The PDK used here is ASAP7 with modified .lib files: the timing, capacitance and power values were changed, while the .lef, .gds and wire RC files are unchanged. All results below are for the modified .lib, and differ from what the original PDK gives.

### src/rtl/lsu_pkg.sv
// Shared types and constants for the load/store unit.
// FSM state encoding, RISC-V load/store funct3 codes, timeout default.
package lsu_pkg;

  typedef enum logic [2:0] {
    S_IDLE,
    S_REQ,
    S_WAIT,
    S_DONE,
    S_ERR
  } lsu_state_t;

  localparam logic [2:0] F3_B  = 3'b000;
  localparam logic [2:0] F3_H  = 3'b001;
  localparam logic [2:0] F3_W  = 3'b010;
  localparam logic [2:0] F3_BU = 3'b100;
  localparam logic [2:0] F3_HU = 3'b101;

  localparam int TIMEOUT_DEF = 16;

endpackage

### src/rtl/lsu_align.sv
// Byte-lane logic: legality/alignment check, byte enables, store
// replication, load lane extraction. Purely combinational.
// in:  store, funct3, off (request); ld_funct3, ld_off (latched); wdata, rdata
// out: ok, be, wdata_rep, rdata_ext
module lsu_align
  import lsu_pkg::*;
#(
  parameter int addr_data_width = 32
) (
  input  logic                       store,
  input  logic [2:0]                 funct3,
  input  logic [1:0]                 off,
  input  logic [addr_data_width-1:0] wdata,
  input  logic [2:0]                 ld_funct3,
  input  logic [1:0]                 ld_off,
  input  logic [addr_data_width-1:0] rdata,
  output logic                       ok,
  output logic [3:0]                 be,
  output logic [addr_data_width-1:0] wdata_rep,
  output logic [addr_data_width-1:0] rdata_ext
);

  logic legal;
  logic mis;
  logic is_b;
  logic is_h;
  logic is_w;
  logic [addr_data_width-1:0] sh;
  logic [7:0]  byte_v;
  logic [15:0] half_v;

  assign is_b = (funct3[1:0] == 2'b00);
  assign is_h = (funct3[1:0] == 2'b01);
  assign is_w = (funct3[1:0] == 2'b10);

  always_comb begin
    legal = 1'b0;
    mis   = 1'b0;
    unique case (funct3)
      F3_B:  legal = 1'b1;
      F3_H: begin
        legal = 1'b1;
        mis   = off[0];
      end
      F3_W: begin
        legal = 1'b1;
        mis   = |off;
      end
      F3_BU: legal = !store;
      F3_HU: begin
        legal = !store;
        mis   = off[0];
      end
      default: legal = 1'b0;
    endcase
  end

  assign ok = legal && !mis;

  always_comb begin
    be        = 4'b1111;
    wdata_rep = wdata;
    unique case (1'b1)
      is_b: begin
        be        = 4'b0001 << off;
        wdata_rep = {4{wdata[7:0]}};
      end
      is_h: begin
        be        = 4'b0011 << off;
        wdata_rep = {2{wdata[15:0]}};
      end
      is_w: begin
        be        = 4'b1111;
        wdata_rep = wdata;
      end
      default: begin
        be        = 4'b1111;
        wdata_rep = wdata;
      end
    endcase
  end

  assign sh     = rdata >> {ld_off, 3'b000};
  assign byte_v = sh[7:0];
  assign half_v = sh[15:0];

  always_comb begin
    rdata_ext = rdata;
    unique case (ld_funct3)
      F3_B:    rdata_ext = {{24{byte_v[7]}}, byte_v};
      F3_H:    rdata_ext = {{16{half_v[15]}}, half_v};
      F3_BU:   rdata_ext = {24'h0, byte_v};
      F3_HU:   rdata_ext = {16'h0, half_v};
      default: rdata_ext = rdata;
    endcase
  end

endmodule

### src/rtl/load_store_unit.sv
// Multi-cycle load/store unit: req/gnt/rvalid bus handshake with timeout.
// Datapath side: req_* in, lsu_stall/done/err/rdata out; bus side: mem_* .
module load_store_unit
  import lsu_pkg::*;
#(
  parameter int addr_data_width = 32,
  parameter int TIMEOUT         = TIMEOUT_DEF
) (
  input  logic                       clk,
  input  logic                       reset_n,
  input  logic                       req_valid,
  input  logic                       req_store,
  input  logic [2:0]                 req_funct3,
  input  logic [addr_data_width-1:0] req_addr,
  input  logic [addr_data_width-1:0] req_wdata,
  output logic                       lsu_stall,
  output logic                       lsu_done,
  output logic                       lsu_err,
  output logic [addr_data_width-1:0] lsu_rdata,
  output logic                       mem_req,
  output logic                       mem_we,
  output logic [addr_data_width-1:0] mem_addr,
  output logic [3:0]                 mem_be,
  output logic [addr_data_width-1:0] mem_wdata,
  input  logic                       mem_gnt,
  input  logic                       mem_rvalid,
  input  logic [addr_data_width-1:0] mem_rdata
);

  lsu_state_t state_q;
  lsu_state_t state_d;
  logic [4:0] cnt_q;
  logic [4:0] cnt_d;
  logic [2:0] f3_q;
  logic [1:0] off_q;
  logic       ok;
  logic       tmo;
  logic [3:0] be_c;
  logic [addr_data_width-1:0] wdata_c;
  logic [addr_data_width-1:0] rdata_ext;

  lsu_align #(
    .addr_data_width(addr_data_width)
  ) u_align (
    .store     (req_store),
    .funct3    (req_funct3),
    .off       (req_addr[1:0]),
    .wdata     (req_wdata),
    .ld_funct3 (f3_q),
    .ld_off    (off_q),
    .rdata     (mem_rdata),
    .ok        (ok),
    .be        (be_c),
    .wdata_rep (wdata_c),
    .rdata_ext (rdata_ext)
  );

  assign tmo = (cnt_q == 5'(TIMEOUT - 1));

  assign lsu_stall = (state_q == S_REQ) ||
                     (state_q == S_WAIT) ||
                     ((state_q == S_IDLE) && req_valid && ok);

  // A completing handshake wins over a timeout in the same cycle.
  always_comb begin
    state_d = state_q;
    cnt_d   = cnt_q;
    unique case (state_q)
      S_IDLE: begin
        cnt_d = '0;
        if (req_valid) state_d = ok ? S_REQ : S_ERR;
      end
      S_REQ: begin
        cnt_d = cnt_q + 5'd1;
        if (mem_gnt && mem_rvalid) state_d = S_DONE;
        else if (mem_gnt)          state_d = S_WAIT;
        else if (tmo)              state_d = S_ERR;
      end
      S_WAIT: begin
        cnt_d = cnt_q + 5'd1;
        if (mem_rvalid) state_d = S_DONE;
        else if (tmo)   state_d = S_ERR;
      end
      S_DONE: begin
        cnt_d   = '0;
        state_d = S_IDLE;
      end
      S_ERR: begin
        cnt_d   = '0;
        state_d = S_IDLE;
      end
      default: begin
        cnt_d   = '0;
        state_d = S_IDLE;
      end
    endcase
  end

  always_ff @(posedge clk or negedge reset_n) begin
    if (!reset_n) begin
      state_q   <= S_IDLE;
      cnt_q     <= '0;
      f3_q      <= '0;
      off_q     <= '0;
      mem_req   <= 1'b0;
      mem_we    <= 1'b0;
      mem_addr  <= '0;
      mem_be    <= '0;
      mem_wdata <= '0;
      lsu_done  <= 1'b0;
      lsu_err   <= 1'b0;
      lsu_rdata <= '0;
    end else begin
      state_q  <= state_d;
      cnt_q    <= cnt_d;
      mem_req  <= (state_d == S_REQ);
      lsu_done <= (state_d == S_DONE);
      lsu_err  <= (state_d == S_ERR);
      if ((state_q == S_IDLE) && (state_d == S_REQ)) begin
        mem_we    <= req_store;
        mem_addr  <= {req_addr[addr_data_width-1:2], 2'b00};
        mem_be    <= be_c;
        mem_wdata <= wdata_c;
        f3_q      <= req_funct3;
        off_q     <= req_addr[1:0];
      end
      if (state_d == S_DONE) begin
        lsu_rdata <= mem_we ? '0 : rdata_ext;
      end
    end
  end

endmodule

### config.mk
export PLATFORM = asap7
export DESIGN_NAME = load_store_unit
export DESIGN_NICKNAME = d
export VERILOG_FILES = /design/src/rtl/lsu_pkg.sv /design/src/rtl/lsu_align.sv /design/src/rtl/load_store_unit.sv
export SDC_FILE = /design/constraint.sdc
export NUM_CORES = 1
export LEC_CHECK = 0
export BUFFER_PORTS_ARGS = -buffer_cell BUFx2_ASAP7_75t_R
export CAP_MARGIN = 0
export CORE_MARGIN = 1
export CORE_UTILIZATION = 53
export CORNER = WC
export CTS_BUF_LIST = BUFx4_ASAP7_75t_R
export CTS_CLUSTER_DIAMETER = 15
export DETAILED_ROUTE_END_ITERATION = 10
export PLACE_DENSITY = 0.85
export SYNTH_ARGS = -nofsm -noshare
export SYNTH_HDL_FRONTEND = slang
export SYNTH_SLANG_ARGS = --single-unit
export WC_NLDM_LIB_FILES = /design/modified/asap7sc7p5t_AO_RVT_SS_nldm_211120.lib /design/modified/asap7sc7p5t_INVBUF_RVT_SS_nldm_220122.lib /design/modified/asap7sc7p5t_OA_RVT_SS_nldm_211120.lib /design/modified/asap7sc7p5t_SIMPLE_RVT_SS_nldm_211120.lib /design/modified/asap7sc7p5t_SEQ_RVT_SS_nldm_220123.lib
### constraint.sdc
# times in ps, capacitances in fF
create_clock -name clk -period 930 [get_ports clk]
set_clock_uncertainty 15 [all_clocks]
set_input_delay 93 -clock clk [delete_from_list [all_inputs] [get_ports clk]]
set_output_delay 93 -clock clk [all_outputs]
set_load 0.5 [all_outputs]
### asap7_excerpts/config.mk
# Excerpt of asap7/config.mk
# The design's config.mk overrides what is set with ?=.
export DONT_USE_CELLS          = *x1p*_ASAP7* *xp*_ASAP7*
export DONT_USE_CELLS          += SDF* ICG*
export PLACE_DENSITY ?= 0.60
export MIN_ROUTING_LAYER       ?= M2
export MIN_CLK_ROUTING_LAYER   ?= M4
export MAX_ROUTING_LAYER       ?= M7
### asap7_excerpts/tech.lef
# Excerpt of asap7/lef/asap7_tech_1x_201209.lef
LAYER M1
  TYPE ROUTING ;
  DIRECTION VERTICAL ;
  PITCH 0.036 ;
  WIDTH 0.018 ;
END M1
LAYER M2
  TYPE ROUTING ;
  DIRECTION HORIZONTAL ;
  WIDTH 0.018 ;
  PITCH 0.045 0.036 ;
END M2
LAYER M3
  TYPE ROUTING ;
  DIRECTION VERTICAL ;
  PITCH 0.036 ;
  WIDTH 0.018 ;
END M3
LAYER M4
  TYPE ROUTING ;
  DIRECTION HORIZONTAL ;
  PITCH 0.048 ;
  WIDTH 0.024 ;
END M4
LAYER M5
  TYPE ROUTING ;
  DIRECTION VERTICAL ;
  PITCH 0.048 ;
  WIDTH 0.024 ;
END M5
LAYER M6
  TYPE ROUTING ;
  DIRECTION HORIZONTAL ;
  PITCH 0.064 ;
  WIDTH 0.032 ;
END M6
LAYER M7
  TYPE ROUTING ;
  DIRECTION VERTICAL ;
  PITCH 0.064 ;
  WIDTH 0.032 ;
  TYPE ROUTING ;
  DIRECTION VERTICAL ;
END M7
# Excerpt of asap7/lef/asap7sc7p5t_28_R_1x_220121a.lef
SITE asap7sc7p5t
  CLASS CORE ;
  SIZE 0.054 BY 0.270 ;
END asap7sc7p5t
### asap7_excerpts/setRC.tcl
# Excerpt of asap7/setRC.tcl
# kohm/um and fF/um, for estimates until the routed wires are extracted.
set_layer_rc -layer M2 -resistance 4.62311E-02 -capacitance 1.84542E-01
set_layer_rc -layer M3 -resistance 3.63251E-02 -capacitance 1.53955E-01
set_layer_rc -layer M4 -resistance 2.03083E-02 -capacitance 1.89434E-01
set_layer_rc -layer M5 -resistance 1.93005E-02 -capacitance 1.71593E-01
set_layer_rc -layer M6 -resistance 1.18619E-02 -capacitance 1.76146E-01
set_layer_rc -layer M7 -resistance 1.25311E-02 -capacitance 1.47030E-01
set_wire_rc -signal -resistance 3.23151E-02 -capacitance 1.73323E-01
set_wire_rc -clock -resistance 5.13971E-02 -capacitance 1.44549E-01
### asap7_excerpts/modified/cells.lib
/* modified .lib: these are not the original PDK's values */
/* Excerpt of the modified library that the flow read. It holds, for a selection of cell families,
   the type with the most total area after synthesis (run 1). Some cells of the worst setup path
   after synthesis (run 1) are included. Delay tables are given for some arcs of that path, cut to
   the rows and columns near its slews and loads. The other tables are samples, cut to their first
   index points. Units and nominal conditions, the same in each file, are given once. Everything
   else is left out. */
/* /design/modified/asap7sc7p5t_AO_RVT_SS_nldm_211120.lib (modified) */
library (asap7sc7p5t_AO_RVT_SS_nldm_211120) {
  delay_model : table_lookup;
  capacitive_load_unit (1,ff);
  leakage_power_unit : "1pW";
  time_unit : "1ps";
  voltage_unit : "1V";
  nom_voltage : 0.63;
  lu_table_template (delay_template_7x7_x1) {
    variable_1 : input_net_transition;
    variable_2 : total_output_net_capacitance;
  }
  power_lut_template (power_template_7x7_x1) {
    variable_1 : input_transition_time;
    variable_2 : total_output_net_capacitance;
  }
  cell (AO21x1_ASAP7_75t_R) {
    area : 0.08748;
    leakage_power () {
      value : 1515.79;
    }
    pin (Y) {
      direction : output;
      function : "(A1 * A2) + (B)";
      max_capacitance : 46.08;
      timing () {
        related_pin : "A1";
        timing_sense : positive_unate;
        timing_type : combinational;
        cell_rise (delay_template_7x7_x1) {
          index_1 ("5, 10, 20");
          index_2 ("0.72, 1.44, 2.88");
          values ( \
            "16.1901, 19.6352, 25.9825", \
            "17.0186, 20.4657, 26.8121", \
            "18.621, 22.0457, 28.3941" \
          );
        }
      }
      internal_power () {
        related_pin : "B";
        when : "(!A1 * !A2)";
        rise_power (power_template_7x7_x1) {
          index_1 ("5, 10, 20");
          index_2 ("0.72, 1.44, 2.88");
          values ( \
            "0.123851, 0.127914, 0.131019", \
            "0.120264, 0.124484, 0.127882", \
            "0.113667, 0.117401, 0.121629" \
          );
        }
      }
    }
    pin (A1) {
      direction : input;
      capacitance : 0.565957;
      rise_capacitance : 0.565957;
      fall_capacitance : 0.557766;
    }
    pin (A2) {
      direction : input;
      capacitance : 0.581077;
      rise_capacitance : 0.580815;
      fall_capacitance : 0.581077;
    }
    pin (B) {
      direction : input;
      capacitance : 0.582055;
      rise_capacitance : 0.577875;
      fall_capacitance : 0.582055;
    }
  }
}
/* /design/modified/asap7sc7p5t_INVBUF_RVT_SS_nldm_220122.lib (modified) */
library (asap7sc7p5t_INVBUF_RVT_SS_nldm_211120) {
  lu_table_template (delay_template_7x7_x1) {
    variable_1 : input_net_transition;
    variable_2 : total_output_net_capacitance;
  }
  power_lut_template (power_template_7x7_x1) {
    variable_1 : input_transition_time;
    variable_2 : total_output_net_capacitance;
  }
  cell (BUFx2_ASAP7_75t_R) {
    area : 0.0729;
    leakage_power () {
      value : 2696.84;
    }
    pin (Y) {
      direction : output;
      function : "A";
      max_capacitance : 92.16;
      timing () {
        related_pin : "A";
        timing_sense : positive_unate;
        timing_type : combinational;
        cell_rise (delay_template_7x7_x1) {
          index_1 ("5, 10, 20");
          index_2 ("1.44, 2.88");
          values ( \
            "16.3528, 19.9022", \
            "17.6238, 21.1892", \
            "20.031, 23.5642" \
          );
        }
      }
    }
    pin (A) {
      direction : input;
      capacitance : 0.400135;
      rise_capacitance : 0.400135;
      fall_capacitance : 0.400036;
    }
  }
  cell (BUFx3_ASAP7_75t_R) {
    area : 0.08748;
    pin (Y) {
      direction : output;
      function : "A";
      max_capacitance : 92.16;
      timing () {
        related_pin : "A";
        timing_sense : positive_unate;
        timing_type : combinational;
        cell_rise (delay_template_7x7_x1) {
          index_1 ("10, 20, 40");
          index_2 ("2.88, 5.76");
          values ( \
            "18.1863, 22.678", \
            "20.6877, 25.1732", \
            "25.2092, 29.6745" \
          );
        }
      }
    }
    pin (A) {
      direction : input;
      capacitance : 0.464289;
      rise_capacitance : 0.464248;
      fall_capacitance : 0.464289;
    }
  }
  cell (INVx1_ASAP7_75t_R) {
    area : 0.04374;
    leakage_power () {
      value : 799.089;
    }
    pin (Y) {
      direction : output;
      function : "!A";
      max_capacitance : 46.08;
      timing () {
        related_pin : "A";
        timing_sense : negative_unate;
        timing_type : combinational;
        cell_rise (delay_template_7x7_x1) {
          index_1 ("5, 10");
          index_2 ("0.72, 1.44");
          values ( \
            "10.1348, 14.9158", \
            "11.9396, 16.7536" \
          );
        }
      }
      internal_power () {
        related_pin : "A";
        rise_power (power_template_7x7_x1) {
          index_1 ("5, 10, 20");
          index_2 ("0.72, 1.44");
          values ( \
            "0.0910845, 0.0924906", \
            "0.0884807, 0.0904849", \
            "0.0854972, 0.0868829" \
          );
        }
      }
    }
    pin (A) {
      direction : input;
      capacitance : 0.526677;
      rise_capacitance : 0.526677;
      fall_capacitance : 0.526082;
    }
  }
}
/* /design/modified/asap7sc7p5t_OA_RVT_SS_nldm_211120.lib (modified) */
library (asap7sc7p5t_OA_RVT_SS_nldm_211120) {
  lu_table_template (delay_template_7x7_x1) {
    variable_1 : input_net_transition;
    variable_2 : total_output_net_capacitance;
  }
  cell (OA211x2_ASAP7_75t_R) {
    area : 0.11664;
    leakage_power () {
      value : 4534.33;
    }
    pin (Y) {
      direction : output;
      function : "(A1 * B * C) + (A2 * B * C)";
      max_capacitance : 92.16;
      timing () {
        related_pin : "A1";
        timing_sense : positive_unate;
        timing_type : combinational;
        cell_rise (delay_template_7x7_x1) {
          index_1 ("5, 10, 20");
          index_2 ("1.44, 2.88");
          values ( \
            "36.3205, 42.5841", \
            "37.6525, 43.9007", \
            "40.4954, 46.7618" \
          );
        }
      }
    }
    pin (A1) {
      direction : input;
      capacitance : 0.443468;
      rise_capacitance : 0.441053;
      fall_capacitance : 0.443468;
    }
    pin (A2) {
      direction : input;
      capacitance : 0.471775;
      rise_capacitance : 0.471775;
      fall_capacitance : 0.471334;
    }
    pin (B) {
      direction : input;
      capacitance : 0.357643;
      rise_capacitance : 0.357643;
      fall_capacitance : 0.352736;
    }
    pin (C) {
      direction : input;
      capacitance : 0.367653;
      rise_capacitance : 0.367653;
      fall_capacitance : 0.360904;
    }
  }
}
/* /design/modified/asap7sc7p5t_SIMPLE_RVT_SS_nldm_211120.lib (modified) */
library (asap7sc7p5t_SIMPLE_RVT_SS_nldm_211120) {
  lu_table_template (delay_template_7x7_x1) {
    variable_1 : input_net_transition;
    variable_2 : total_output_net_capacitance;
  }
  cell (AND2x2_ASAP7_75t_R) {
    area : 0.08748;
    pin (Y) {
      direction : output;
      function : "(A * B)";
      max_capacitance : 92.16;
      timing () {
        related_pin : "A";
        timing_sense : positive_unate;
        timing_type : combinational;
        cell_rise (delay_template_7x7_x1) {
          index_1 ("40, 80");
          index_2 ("1.44, 2.88");
          values ( \
            "36.8782, 42.4122", \
            "44.3306, 50.1148" \
          );
        }
      }
    }
    pin (A) {
      direction : input;
      capacitance : 0.438546;
      rise_capacitance : 0.438546;
      fall_capacitance : 0.428411;
    }
    pin (B) {
      direction : input;
      capacitance : 0.48058;
      rise_capacitance : 0.48009;
      fall_capacitance : 0.48058;
    }
  }
  cell (AND3x1_ASAP7_75t_R) {
    area : 0.08748;
    leakage_power () {
      value : 2276.78;
    }
    pin (Y) {
      direction : output;
      function : "(A * B * C)";
      max_capacitance : 46.08;
    }
    pin (A) {
      direction : input;
      capacitance : 0.537695;
      rise_capacitance : 0.536105;
      fall_capacitance : 0.537695;
    }
    pin (B) {
      direction : input;
      capacitance : 0.50091;
      rise_capacitance : 0.50091;
      fall_capacitance : 0.491944;
    }
    pin (C) {
      direction : input;
      capacitance : 0.500136;
      rise_capacitance : 0.500136;
      fall_capacitance : 0.489437;
    }
  }
  cell (NAND2x1_ASAP7_75t_R) {
    area : 0.08748;
    leakage_power () {
      value : 1825.62;
    }
    pin (Y) {
      direction : output;
      function : "(!A) + (!B)";
      max_capacitance : 46.08;
    }
    pin (A) {
      direction : input;
      capacitance : 0.91565;
      rise_capacitance : 0.91565;
      fall_capacitance : 0.883496;
    }
    pin (B) {
      direction : input;
      capacitance : 0.9152;
      rise_capacitance : 0.915108;
      fall_capacitance : 0.9152;
    }
  }
  cell (NAND2x2_ASAP7_75t_R) {
    area : 0.1458;
    pin (Y) {
      direction : output;
      function : "(!A) + (!B)";
      max_capacitance : 92.16;
      timing () {
        related_pin : "B";
        timing_sense : negative_unate;
        timing_type : combinational;
        cell_rise (delay_template_7x7_x1) {
          index_1 ("20, 40, 80");
          index_2 ("1.44, 2.88, 5.76");
          values ( \
            "15.4046, 19.5715, 27.9233", \
            "20.2439, 25.7324, 34.3518", \
            "26.9959, 34.3665, 45.9763" \
          );
        }
      }
    }
    pin (A) {
      direction : input;
      capacitance : 1.77331;
      rise_capacitance : 1.77331;
      fall_capacitance : 1.71303;
    }
    pin (B) {
      direction : input;
      capacitance : 1.89184;
      rise_capacitance : 1.89184;
      fall_capacitance : 1.88955;
    }
  }
  cell (NOR2x1_ASAP7_75t_R) {
    area : 0.08748;
    leakage_power () {
      value : 2583.33;
    }
    pin (Y) {
      direction : output;
      function : "(!A * !B)";
      max_capacitance : 46.08;
      timing () {
        related_pin : "A";
        timing_sense : negative_unate;
        timing_type : combinational;
        cell_rise (delay_template_7x7_x1) {
          index_1 ("5, 10, 20");
          index_2 ("0.72, 1.44");
          values ( \
            "9.62184, 12.8304", \
            "10.748, 13.9804", \
            "12.6975, 15.954" \
          );
        }
      }
    }
    pin (A) {
      direction : input;
      capacitance : 0.911999;
      rise_capacitance : 0.885699;
      fall_capacitance : 0.911999;
    }
    pin (B) {
      direction : input;
      capacitance : 0.926984;
      rise_capacitance : 0.926984;
      fall_capacitance : 0.925313;
    }
  }
  cell (OR2x2_ASAP7_75t_R) {
    area : 0.08748;
    pin (Y) {
      direction : output;
      function : "(A) + (B)";
      max_capacitance : 92.16;
      timing () {
        related_pin : "A";
        timing_sense : positive_unate;
        timing_type : combinational;
        cell_rise (delay_template_7x7_x1) {
          index_1 ("10, 20");
          index_2 ("1.44, 2.88");
          values ( \
            "23.3028, 27.7194", \
            "26.2755, 30.6808" \
          );
        }
      }
    }
    pin (A) {
      direction : input;
      capacitance : 0.359506;
      rise_capacitance : 0.353129;
      fall_capacitance : 0.359506;
    }
    pin (B) {
      direction : input;
      capacitance : 0.369984;
      rise_capacitance : 0.369984;
      fall_capacitance : 0.369219;
    }
  }
  cell (OR3x1_ASAP7_75t_R) {
    area : 0.08748;
    leakage_power () {
      value : 1430.07;
    }
    pin (Y) {
      direction : output;
      function : "(A) + (B) + (C)";
      max_capacitance : 46.08;
    }
    pin (A) {
      direction : input;
      capacitance : 0.417376;
      rise_capacitance : 0.417376;
      fall_capacitance : 0.416814;
    }
    pin (B) {
      direction : input;
      capacitance : 0.388286;
      rise_capacitance : 0.383275;
      fall_capacitance : 0.388286;
    }
    pin (C) {
      direction : input;
      capacitance : 0.388682;
      rise_capacitance : 0.381892;
      fall_capacitance : 0.388682;
    }
  }
  cell (OR4x1_ASAP7_75t_R) {
    area : 0.10206;
    pin (Y) {
      direction : output;
      function : "(A) + (B) + (C) + (D)";
      max_capacitance : 46.08;
      timing () {
        related_pin : "C";
        timing_sense : positive_unate;
        timing_type : combinational;
        cell_fall (delay_template_7x7_x1) {
          index_1 ("10, 20");
          index_2 ("1.44, 2.88");
          values ( \
            "51.7796, 60.0577", \
            "53.3062, 61.587" \
          );
        }
      }
    }
    pin (A) {
      direction : input;
      capacitance : 0.421031;
      rise_capacitance : 0.421031;
      fall_capacitance : 0.418889;
    }
    pin (B) {
      direction : input;
      capacitance : 0.387509;
      rise_capacitance : 0.382646;
      fall_capacitance : 0.387509;
    }
    pin (C) {
      direction : input;
      capacitance : 0.384448;
      rise_capacitance : 0.37844;
      fall_capacitance : 0.384448;
    }
    pin (D) {
      direction : input;
      capacitance : 0.398959;
      rise_capacitance : 0.391621;
      fall_capacitance : 0.398959;
    }
  }
  cell (TIEHIx1_ASAP7_75t_R) {
    area : 0.04374;
    leakage_power () {
      value : 1.51222;
    }
    pin (H) {
      direction : output;
      function : "1";
    }
  }
  cell (XOR2x2_ASAP7_75t_R) {
    area : 0.16038;
    leakage_power () {
      value : 4114.41;
    }
    pin (Y) {
      direction : output;
      function : "(A * !B) + (!A * B)";
      max_capacitance : 92.16;
      timing () {
        related_pin : "A";
        timing_sense : positive_unate;
        timing_type : combinational;
        when : "!B";
        cell_rise (delay_template_7x7_x1) {
          index_1 ("5, 10");
          index_2 ("1.44, 2.88");
          values ( \
            "38.552, 45.6777", \
            "40.2519, 47.3624" \
          );
        }
      }
    }
    pin (A) {
      direction : input;
      capacitance : 0.957398;
      rise_capacitance : 0.885363;
      fall_capacitance : 0.957398;
    }
    pin (B) {
      direction : input;
      capacitance : 1.01831;
      rise_capacitance : 1.01831;
      fall_capacitance : 1.00926;
    }
  }
}
/* /design/modified/asap7sc7p5t_SEQ_RVT_SS_nldm_220123.lib (modified) */
library (asap7sc7p5t_SEQ_RVT_SS_nldm_220123) {
  lu_table_template (delay_template_7x7) {
    variable_1 : input_net_transition;
    variable_2 : total_output_net_capacitance;
  }
  power_lut_template (passive_power_template_7x1) {
    variable_1 : input_transition_time;
  }
  cell (DFFASRHQNx1_ASAP7_75t_R) {
    area : 0.37908;
    leakage_power () {
      value : 7928.69;
    }
    pin (QN) {
      direction : output;
      function : "IQN";
      max_capacitance : 46.08;
      timing () {
        related_pin : "CLK";
        timing_sense : non_unate;
        timing_type : rising_edge;
        cell_rise (delay_template_7x7) {
          index_1 ("5, 10, 20");
          index_2 ("0.72, 1.44");
          values ( \
            "51.2795, 56.8085", \
            "52.5321, 58.071", \
            "55.0606, 60.6048" \
          );
        }
      }
    }
    pin (CLK) {
      direction : input;
      capacitance : 0.48606;
      rise_capacitance : 0.48606;
      fall_capacitance : 0.485404;
      internal_power () {
        when : "(!D * !RESETN * !SETN * !QN)";
        rise_power (passive_power_template_7x1) {
          index_1 ("5, 10, 20");
          values ( \
            "0.331138, 0.328686, 0.324801" \
          );
        }
      }
    }
    pin (D) {
      direction : input;
      capacitance : 0.591148;
      rise_capacitance : 0.591148;
      fall_capacitance : 0.584296;
    }
    pin (RESETN) {
      direction : input;
      capacitance : 0.788508;
      rise_capacitance : 0.788508;
      fall_capacitance : 0.785194;
    }
    pin (SETN) {
      direction : input;
      capacitance : 1.14958;
      rise_capacitance : 1.14958;
      fall_capacitance : 1.14901;
    }
    ff (IQN,IQNN) {
      clear : "!SETN";
      clocked_on : "CLK";
      next_state : "!D";
      preset : "!RESETN";
    }
  }
}
Results with the modified .lib:
### Word-level counts from Yosys, hierarchy flattened

Index checks and enable logic that the tools add are counted.

| word-level totals | value |
|---|---|
| register bits after elaboration | 115 |
| input bits | 105 |

| operators by class | value |
|---|---|
| $add $sub $neg | 1 |
| eq/ne operators | 14 |
| shift operators | 3 |
| muxes and demuxes | 14 |
| reduce and logical (&&, ||, !) cells | 18 |

Operators with widths:

| kind | count |
|---|---|
| $pmux 32 s4 | 1 |
| $pmux 32 s2 | 1 |
| $mux 32 | 1 |
| $shr 32x5->16 | 1 |
| $mux 3 | 6 |
| $eq 3x3->1 const B | 5 |
| $eq 3x1->1 const B | 4 |
| $eq 3x2->1 const B | 3 |
| $logic_not 3->1 | 3 |
| $pmux 3 s3 | 1 |
| $pmux 4 s2 | 1 |
| $reduce_or 2->1 | 4 |
| $add 5x1->5 const B | 1 |
| $eq 5x4->1 const B | 1 |
| $logic_and 1x1->1 | 5 |
| $mux 5 | 1 |
| $pmux 1 s2 | 2 |
| $shl 1x2->4 const A | 1 |
| $shl 2x2->4 const A | 1 |
| $reduce_or 3->1 | 1 |
| $eq 2x1->1 const B | 1 |
| $logic_not 1->1 | 2 |
| $logic_not 2->1 | 1 |
| $logic_or 1x1->1 | 2 |

### Depth between registers and ports, before layout

Gate-level depths: netlist (run 1).

| depth | value |
|---|---|
| word-level depth | 10 |
| gate-level depth with buffers | 8 |

### By module

From an unflattened synthesis (run 1), not the netlist that was laid out.

| second synthesis, totals | value |
|---|---|
| cells, all modules | 735 |
| area, all modules | 96.826 um2 |

By module, submodules not included:

| module | times used | cells an instance | area an instance (um2) | sequential area each (um2) |
|---|---|---|---|---|
| load_store_unit | 1 | 541 | 76.341 | 43.215 |
| lsu_align | 1 | 194 | 20.485 | 0.000 |

### Worst setup path after synthesis (run 1)

No wires, ideal clock.

| timing path | value |
|---|---|
| path kind | in2out |
| from | input port req_addr[1] |
| to | output port lsu_stall |
| data arrival time | 304.3 ps |
| required time | 822.0 ps |
| setup slack | 517.7 ps |
| cell stages on the path | 7 |
| path buffers | 3 |
| path through | BUFx2 -> OR4x1 -> NAND2x2 -> AND2x2 -> BUFx3 -> OR2x2 -> BUFx2 |

| on the way | value |
|---|---|
| longest elaborated chain between the ends | 6 |

Ends and longest elaborated chain:

| item | RTL line | RTL |
|---|---|---|
| start, declared | load_store_unit.sv:14 | `input logic [addr_data_width-1:0] req_addr,` |
| $reduce_or 2->1 | lsu_align.sv:47 | `mis = \|off;` |
| $pmux 1 s2 | lsu_align.sv:39 | `unique case (funct3)` |
| $logic_not 1->1 | lsu_align.sv:58 | `assign ok = legal && !mis;` |
| $logic_and 1x1->1 | lsu_align.sv:58 |  |
| $logic_and 1x1->1 | load_store_unit.sv:62 | `((state_q == S_IDLE) && req_valid && ok);` |
| $logic_or 1x1->1 | load_store_unit.sv:61 | `(state_q == S_WAIT) \|\|` |
| end, declared | load_store_unit.sv:16 | `output logic lsu_stall,` |

No other way between the ends.

### Worst setup path in the final report (run 1)

| timing path | value |
|---|---|
| from | input port req_funct3[1] |
| to | output port lsu_stall |

| on the way | value |
|---|---|
| longest elaborated chain between the ends | 7 |
| elaborated cells between the ends (all ways) | 14 |
| classes of those cells | eq/ne: 4; mux: 2; reduce/logical: 8 |

Ends and longest elaborated chain:

| item | RTL line | RTL |
|---|---|---|
| start, declared | load_store_unit.sv:13 | `input logic [2:0] req_funct3,` |
| $eq 3x1->1 or $eq 3x3->1 (tied branches) | lsu_align.sv:39 |  |
| $reduce_or 2->1 (no line) | -- |  |
| $pmux 1 s2 | lsu_align.sv:39 |  |
| $logic_not 1->1 | lsu_align.sv:58 |  |
| $logic_and 1x1->1 (*) | lsu_align.sv:58 |  |
| $logic_and 1x1->1 (*) | load_store_unit.sv:62 |  |
| $logic_or 1x1->1 (*) | load_store_unit.sv:61 |  |

Mark *: on every way between the ends. The rest lies on a longest branch, timed or not.

### Cells and area after synthesis (run 1), for the excerpt's cell types

Cells by type:

| cell | count | area (um2) |
|---|---|---|
| DFFASRHQNx1 | 114 | 43.215 |
| AO21x1 | 79 | 6.911 |
| INVx1 | 119 | 5.205 |
| NAND2x1 | 59 | 5.161 |
| OA211x2 | 41 | 4.782 |
| AND3x1 | 54 | 4.724 |
| BUFx2 | 56 | 4.082 |
| AND2x2 | 20 | 1.750 |
| OR3x1 | 7 | 0.612 |
| OR2x2 | 5 | 0.437 |
| OR4x1 | 3 | 0.306 |
| NAND2x2 | 2 | 0.292 |
| BUFx3 | 3 | 0.262 |
| NOR2x1 | 3 | 0.262 |
| XOR2x2 | 1 | 0.160 |
| TIEHIx1 | 1 | 0.044 |
| other types (16) | 102 | 13.486 |
| all cells | 669 | 91.694 |

### Slew, load and delay along the worst setup path after synthesis (run 1)

No wires, ideal clock.

| launch | value |
|---|---|
| path kind | in2out |
| input arrival | 93.0 ps |

Arcs:

| cell | timing arc | edge in and out | input transition (ps) | load (fF) | arc delay (ps) |
|---|---|---|---|---|---|
| BUFx2 | A to Y | fall to fall | 0.0 | 4.19 | 23.0 |
| OR4x1 | C to Y | fall to fall | 18.8 | 2.31 | 58.1 |
| NAND2x2 | B to Y | fall to rise | 31.6 | 5.32 | 30.4 |
| AND2x2 | A to Y | rise to rise | 42.6 | 1.63 | 38.1 |
| BUFx3 | A to Y | rise to rise | 20.2 | 4.86 | 23.8 |
| OR2x2 | A to Y | rise to rise | 19.6 | 0.40 | 23.0 |
| BUFx2 | A to Y | rise to rise | 8.6 | 0.50 | 14.9 |

| end of the path | value |
|---|---|
| data arrival time | 304.3 ps |
| required time | 822.0 ps |
| setup slack | 517.7 ps |

Results with the modified .lib:
==> metrics.cfg, run 1 <==
[outcome]
outcome=finished, final reports clean

[yosys]
synth_cells=669
ys_seq_elements=114
syn-mean-instance-area_um2=0.1371
yosysWarnings=1
summed_instance_area_of_the_synthesized_netlist_um2=91.69
synth.yosys.seq_area_share=0.4713
synth_cell_types=32

[global_routing]
total_overflow_reported_by_the_global_router=0
m3_usage=0.2152
groute.layer.m4.usage=0.05641
number_of_global_route_vias_before_repair=6826
grt.total_usage=0.1127
grt_max_degree=73
top_usage_layer=M2
first_pass_grt_wire_length_um=3321
m2_usage=0.2414

[route]
final_wl_um=2116
vias_per_cell=6.821
first_iter_violations=221
drcViolationCount=0
drtPass1Iterations=4
ant_nets=0
routed-via-count=7237
wl_per_cell_um=1.994

[worst_setup_path]
crit_path_class=input port to output pin
cp_cell_sequence=BUFx2, AO221x1, NAND2x2, AND2x2, OR2x2, BUFx2
crit_path_start_kind=input port
critical_path_arrival_ps=489
worst_path_max_delay_cell=AND2x2
worst_setup_path_end_kind=output pin
cp.required_ps=822
crit_path_frequent_cell=BUFx2
cpPeakStageDelay_ps=112
critical_path_peak_fanout=45

[timing]
slew_at_the_pin_closest_to_its_max_slew_limit_ps=303.6
rsz_0062_raised_after_global_routing=false
timing_max_transition_violations_final=0
totalNegativeSetupSlack_ps=0
finalSetupViolCount=0
finalCriticalPeriod_ps=596.7
max_slew_margin=0.05117
final_min_period_over_clock_period=0.6416
finalHoldViolations=0
timing.fmax_mhz=1676

[power_and_ir_drop]
clockPowerShare=0.139
power.switching_fraction=0.2720
power.sequential.fraction=0.438
power.switching_w=0.0002100
cellLeakagePower_nw=1592
max-vdd-ir-drop_mv=1.706
combPwrFrac=0.423
internal-power_w=0.0005605
areal_power_density_over_the_cells_nw_per_um2=6795

[final_layout]
seq_area_um2=43.22
final_nets=1057
mostFrequentLayoutCell=BUFx2
syn2layout_area_growth_pct=23.93
layout.filler_cells=929
multiInputGateArea_um2=38.37
layoutNonFillerInstCount=1061
antenna-diode-count=0
mostFrequentLayoutCells=BUFx2 (206), INVx1 (118), DFFASRHQNx1 (114), TIEHIx1 (114), AO21x1 (79)
post_route_cells_drive_above_1_share=0.3534

[clock_tree]
cts_num_sinks=114
cts_tree=built
cts_buffer_depth=2
cts-root-buf=BUFx4
cts_repair_resize_count=0
clock_pin_slew_on_the_worst_setup_and_hold_paths_ps=25
htreeDepth=4
cts-buffers-inserted=17
clk_latency_ps=67
post-cts-setup-buffers=0
cts_hold_buffers=0

[floorplan]
pin_count=210
floorplan.rows=48
design.core.area_um2=170.1
die_y_um=15.15
die-width_um=15.15
initial_core_util=0.5392
dieArea_um2=229.6

[placed_design]
place_inst=1029
globalplace.congestion=0.5764
dp_hpwl_um=1570
place.port_buffers=207

[worst_hold_path]
worst_hold_path_type=input port to asynchronous set/reset pin

[job]
drv_cap=0

==> per-layer routing <==
layer  vias to the layer above  routed length (µm)
M1                        2674                   -
M6                           0                   0
M5                           2                 121
M4                         129                 321
M3                         594                 995
M2                        3838                 677
M7                           -                   0
==> cells by family after synthesis <==
group,count (synthesis),share of synthesized area
other,2,0.0009540
XOR/XNOR,1,0.001749
AND/OR/NAND/NOR,157,0.1533
flip-flops,114,0.4713
AO/OA/AOI/OAI,212,0.2635
buffers and inverters,183,0.1092
==> path summary, 6_finish.rpt <==
| check | endpoint | slack [ps] | depth (start not counted) | startpoint |
|---|---|---|---|---|
| max reg2reg | state_q[0] | 393 | 5 | lsu_err |
| min in group clk | f3_q[2] | 33 | 2 | req_funct3[2] |
| max | lsu_stall | 333 | 6 | req_funct3[1] |
| min reg2reg | mem_wdata[22] | 39 | 1 | mem_wdata[22] |
| min | mem_wdata[12] | 32 | 1 | reset_n |
| max in group asynchronous | lsu_rdata[2] | 697 | 2 | reset_n |
==> stage by stage <==
step	power, W	setup slack [ps]	cell area [µm²]	hold slack, ps	util
floorplan	0.0005722	517.7	96.68	37.70	-
global placement	0.0006640	338.1	110.3	39.87	0.6487
detailed placement	0.0006675	333.2	110.3	39.49	0.6487
CTS	0.0007729	333.7	113.6	31.51	0.6682
global route	0.0007943	314.9	113.6	29.21	0.6682
finish	0.0007721	333.3	113.6	31.98	0.6682
==> sequential cells by signal, indices dropped and copies added, names as in the netlist <==
signal	flops
cnt_q	5
f3_q	3
lsu_done	1
lsu_err	1
lsu_rdata	32
mem_addr	30
mem_be	4
mem_req	1
mem_wdata	32
mem_we	1
off_q	2
state_q	2
==> cell usage after synthesis <==
cell type / number / share of area
INVx1: 119 / 0.057
DFFASRHQNx1: 114 / 0.47
AO21x1: 79 / 0.075
NAND2x1: 59 / 0.056
BUFx2: 56 / 0.045
AND3x1: 54 / 0.052
OA211x2: 41 / 0.052
AOI21x1: 28 / 0.036
OA21x2: 23 / 0.026
AND2x2: 20 / 0.019
AOI221x1: 16 / 0.036
AO221x1: 10 / 0.016
AO22x1: 8 / 0.011
OR3x1: 7 / 0.0067
OR2x2: 5 / 0.0048
BUFx3: 3 / 0.0029
INVx2: 3 / 0.0019
NOR2x1: 3 / 0.0029
OR4x1: 3 / 0.0033
AND4x1: 2 / 0.0022
AOI211x1: 2 / 0.0038
BUFx6f: 2 / 0.0032
NAND2x2: 2 / 0.0032
OAI21x1: 2 / 0.0025
AND2x4: 1 / 0.0016
AO31x2: 1 / 0.0025
AO32x1: 1 / 0.0013
AOI22x1: 1 / 0.0016
NOR3x1: 1 / 0.0017
TIEHIx1: 1 / 0.00048
TIELOx1: 1 / 0.00048
XOR2x2: 1 / 0.0017
==> area by class of cell <==
type	count	area share
sequential	114	0.3803
clock inverter	15	0.01386
inverter	122	0.04747
tap	96	0.02463
multi-input combinational	370	0.3377
timing repair buffer	211	0.1361
clock buffer	17	0.01527
tie	116	0.04465
==> critical path: cells and delay by family <==
family	cells	cell delay [ps]
AND/OR/NAND/NOR	3	255
buffers and inverters	2	74
AO/OA/AOI/OAI	1	52
==> power by group through the flow <==
stage          registers [W]  logic [W]  clock network [W]
6_report            0.000338   0.000327           0.000107
5_1_grt             0.000341   0.000342           0.000111
4_1_cts             0.000338   0.000327           0.000108
3_5_place_dp        0.000341   0.000326                  0
3_3_place_gp        0.000340   0.000324                  0
2_1_floorplan       0.000328   0.000244                  0
(Power assumes the default switching activity.)
==> run 2: changes to the inputs <==
==> constraint.sdc (replaced) <==
# times in ps, capacitances in fF
create_clock -name clk -period 560 [get_ports clk]
set_clock_uncertainty 15 [all_clocks]
set_input_delay 56 -clock clk [delete_from_list [all_inputs] [get_ports clk]]
set_output_delay 56 -clock clk [all_outputs]
set_load 0.5 [all_outputs]
Results with the modified .lib:
==> metrics.cfg, run 2 (synthesis results as in run 1) <==
[worst_setup_path]
crit_path_start_kind=flop
cp.required_ps=489
worst_r2r_path_depth=6
critical_path_peak_fanout=31
setup.worst_path.start=lsu_err
critical_path_arrival_ps=349
crit_path_class=flop to output pin
worst-r2r-setup-slack_ps=164
worstReg2RegEnd=lsu_rdata[27]
worst_setup_path_end_kind=output pin
rr_startpoint=off_q[0]

[worst_hold_path]
worst_hold_path_type=input port to flop
hold_path_depth=3
hold_path_end=lsu_rdata[29]
min-delay-start=mem_rdata[29]

[clock_tree]
cts-root-buf=BUFx4
clk_latency_ps=66
cts_tree=built
post-cts-setup-buffers=0
cts_num_sinks=114
cts_repair_resize_count=0
clock_pin_slew_on_the_worst_setup_and_hold_paths_ps=23
cts_hold_buffers=1
htreeDepth=4
cts-buffers-inserted=17
cts_buffer_depth=2

[final_layout]
syn2layout_area_growth_pct=24.34
final_nets=1066
post_route_cells_drive_above_1_share=0.3573
mostFrequentLayoutCell=BUFx2
final_util=0.6704
mostFrequentLayoutCells=BUFx2 (210), INVx1 (120), DFFASRHQNx1 (114), TIEHIx1 (114), AO21x1 (79)
seq_area_um2=43.22
biggestRegsByFlops=lsu_rdata (32), mem_wdata (32), mem_addr (30)
multiInputGateArea_um2=38.37
antenna-diode-count=0
layout.filler_cells=906

[global_routing]
total_overflow_reported_by_the_global_router=0
first_pass_grt_wire_length_um=3367
grt_max_degree=79
grt.total_usage=0.1149
number_of_global_route_vias_before_repair=6911

[placed_design]
post_place_setup_slack_ps=136.4
dp_hpwl_um=1583
place.port_buffers=207
globalplace.congestion=0.5783

[timing]
slew_at_the_pin_closest_to_its_max_slew_limit_ps=254.5
max_slew_margin=0.2048
finalCriticalPeriod_ps=419.5
timing.fmax_mhz=2384
finalWorstSetupSlack_ps=140.5
finalHoldViolations=0
worst_hold_slack_ps=5.502
finalSetupViolCount=0
timing_max_transition_violations_final=0
final_min_period_over_clock_period=0.7492
totalNegativeSetupSlack_ps=0
rsz_0062_raised_after_global_routing=false

[power_and_ir_drop]
total_power_w=0.001271
max-vdd-ir-drop_mv=2.986
areal_power_density_over_the_cells_nw_per_um2=11150
cellLeakagePower_nw=1601

[route]
wl_m2_um=673
wl_per_cell_um=1.991
final_wl_um=2130
drtPass1Iterations=4
top_layer_used=M5
routed-via-count=7315
first_iter_violations=227
drcViolationCount=0
ant_nets=0
detailroute.wirelength.m4_um=335
vias_per_cell=6.836
m3_wirelength_um=990

[floorplan]
die-width_um=15.15
dieArea_um2=229.6
design.core.area_um2=170.1
initial_core_util=0.5392
pin_count=210
die_y_um=15.15
floorplan.rows=48

[outcome]
outcome=finished, final reports clean

[job]
drv_cap=0

run 2: critical path, cell delays in order, from the launching register on:
cell	delay, ps
DFFASRHQNx1	72
AND4x1	55
AND2x2	88
OR2x2	48
BUFx2	17
run 2: cell type report:
| class | instances | area share |
|---|---|---|
| inverters | 122 | 0.04731 |
| flip-flops and latches | 114 | 0.3790 |
| tie cells | 116 | 0.04450 |
| multi-input cells | 370 | 0.3366 |
| well taps | 96 | 0.02455 |
| clock inverters | 15 | 0.009719 |
| clock buffers | 17 | 0.01522 |
| repair buffers | 220 | 0.1431 |
run 2: worst max-delay path by stage:
stage	endpoint	slack, ps	cells past startpoint
6_report	lsu_stall	140	4
5_1_grt	lsu_stall	123	4
4_1_cts	lsu_stall	143	4
3_5_place_dp	mem_be[1]	136	8
3_3_place_gp	mem_be[1]	141	8
2_1_floorplan	lsu_stall	222	7
run 2: stage by stage:
stage,instance area (µm²),instances
detailed placement,110.9,1034
global route,114.0,1070
floorplan,96.68,783
global placement,110.9,1034
CTS,113.8,1067
finish,114.0,1070
run 2: power by group:
part           switching, W  total [W]  internal [W]
sequential        0.0000555   0.000553      0.000497
combinational      0.000207   0.000556      0.000348
clock             0.0000774   0.000162     0.0000846
run 2: per-layer routing:
metal  track usage  up-vias
M7               0        -
M2          0.2483     3876
M3          0.2147      625
M6               0        0
M4         0.05917      122
M1               -     2692
M5         0.04776        0
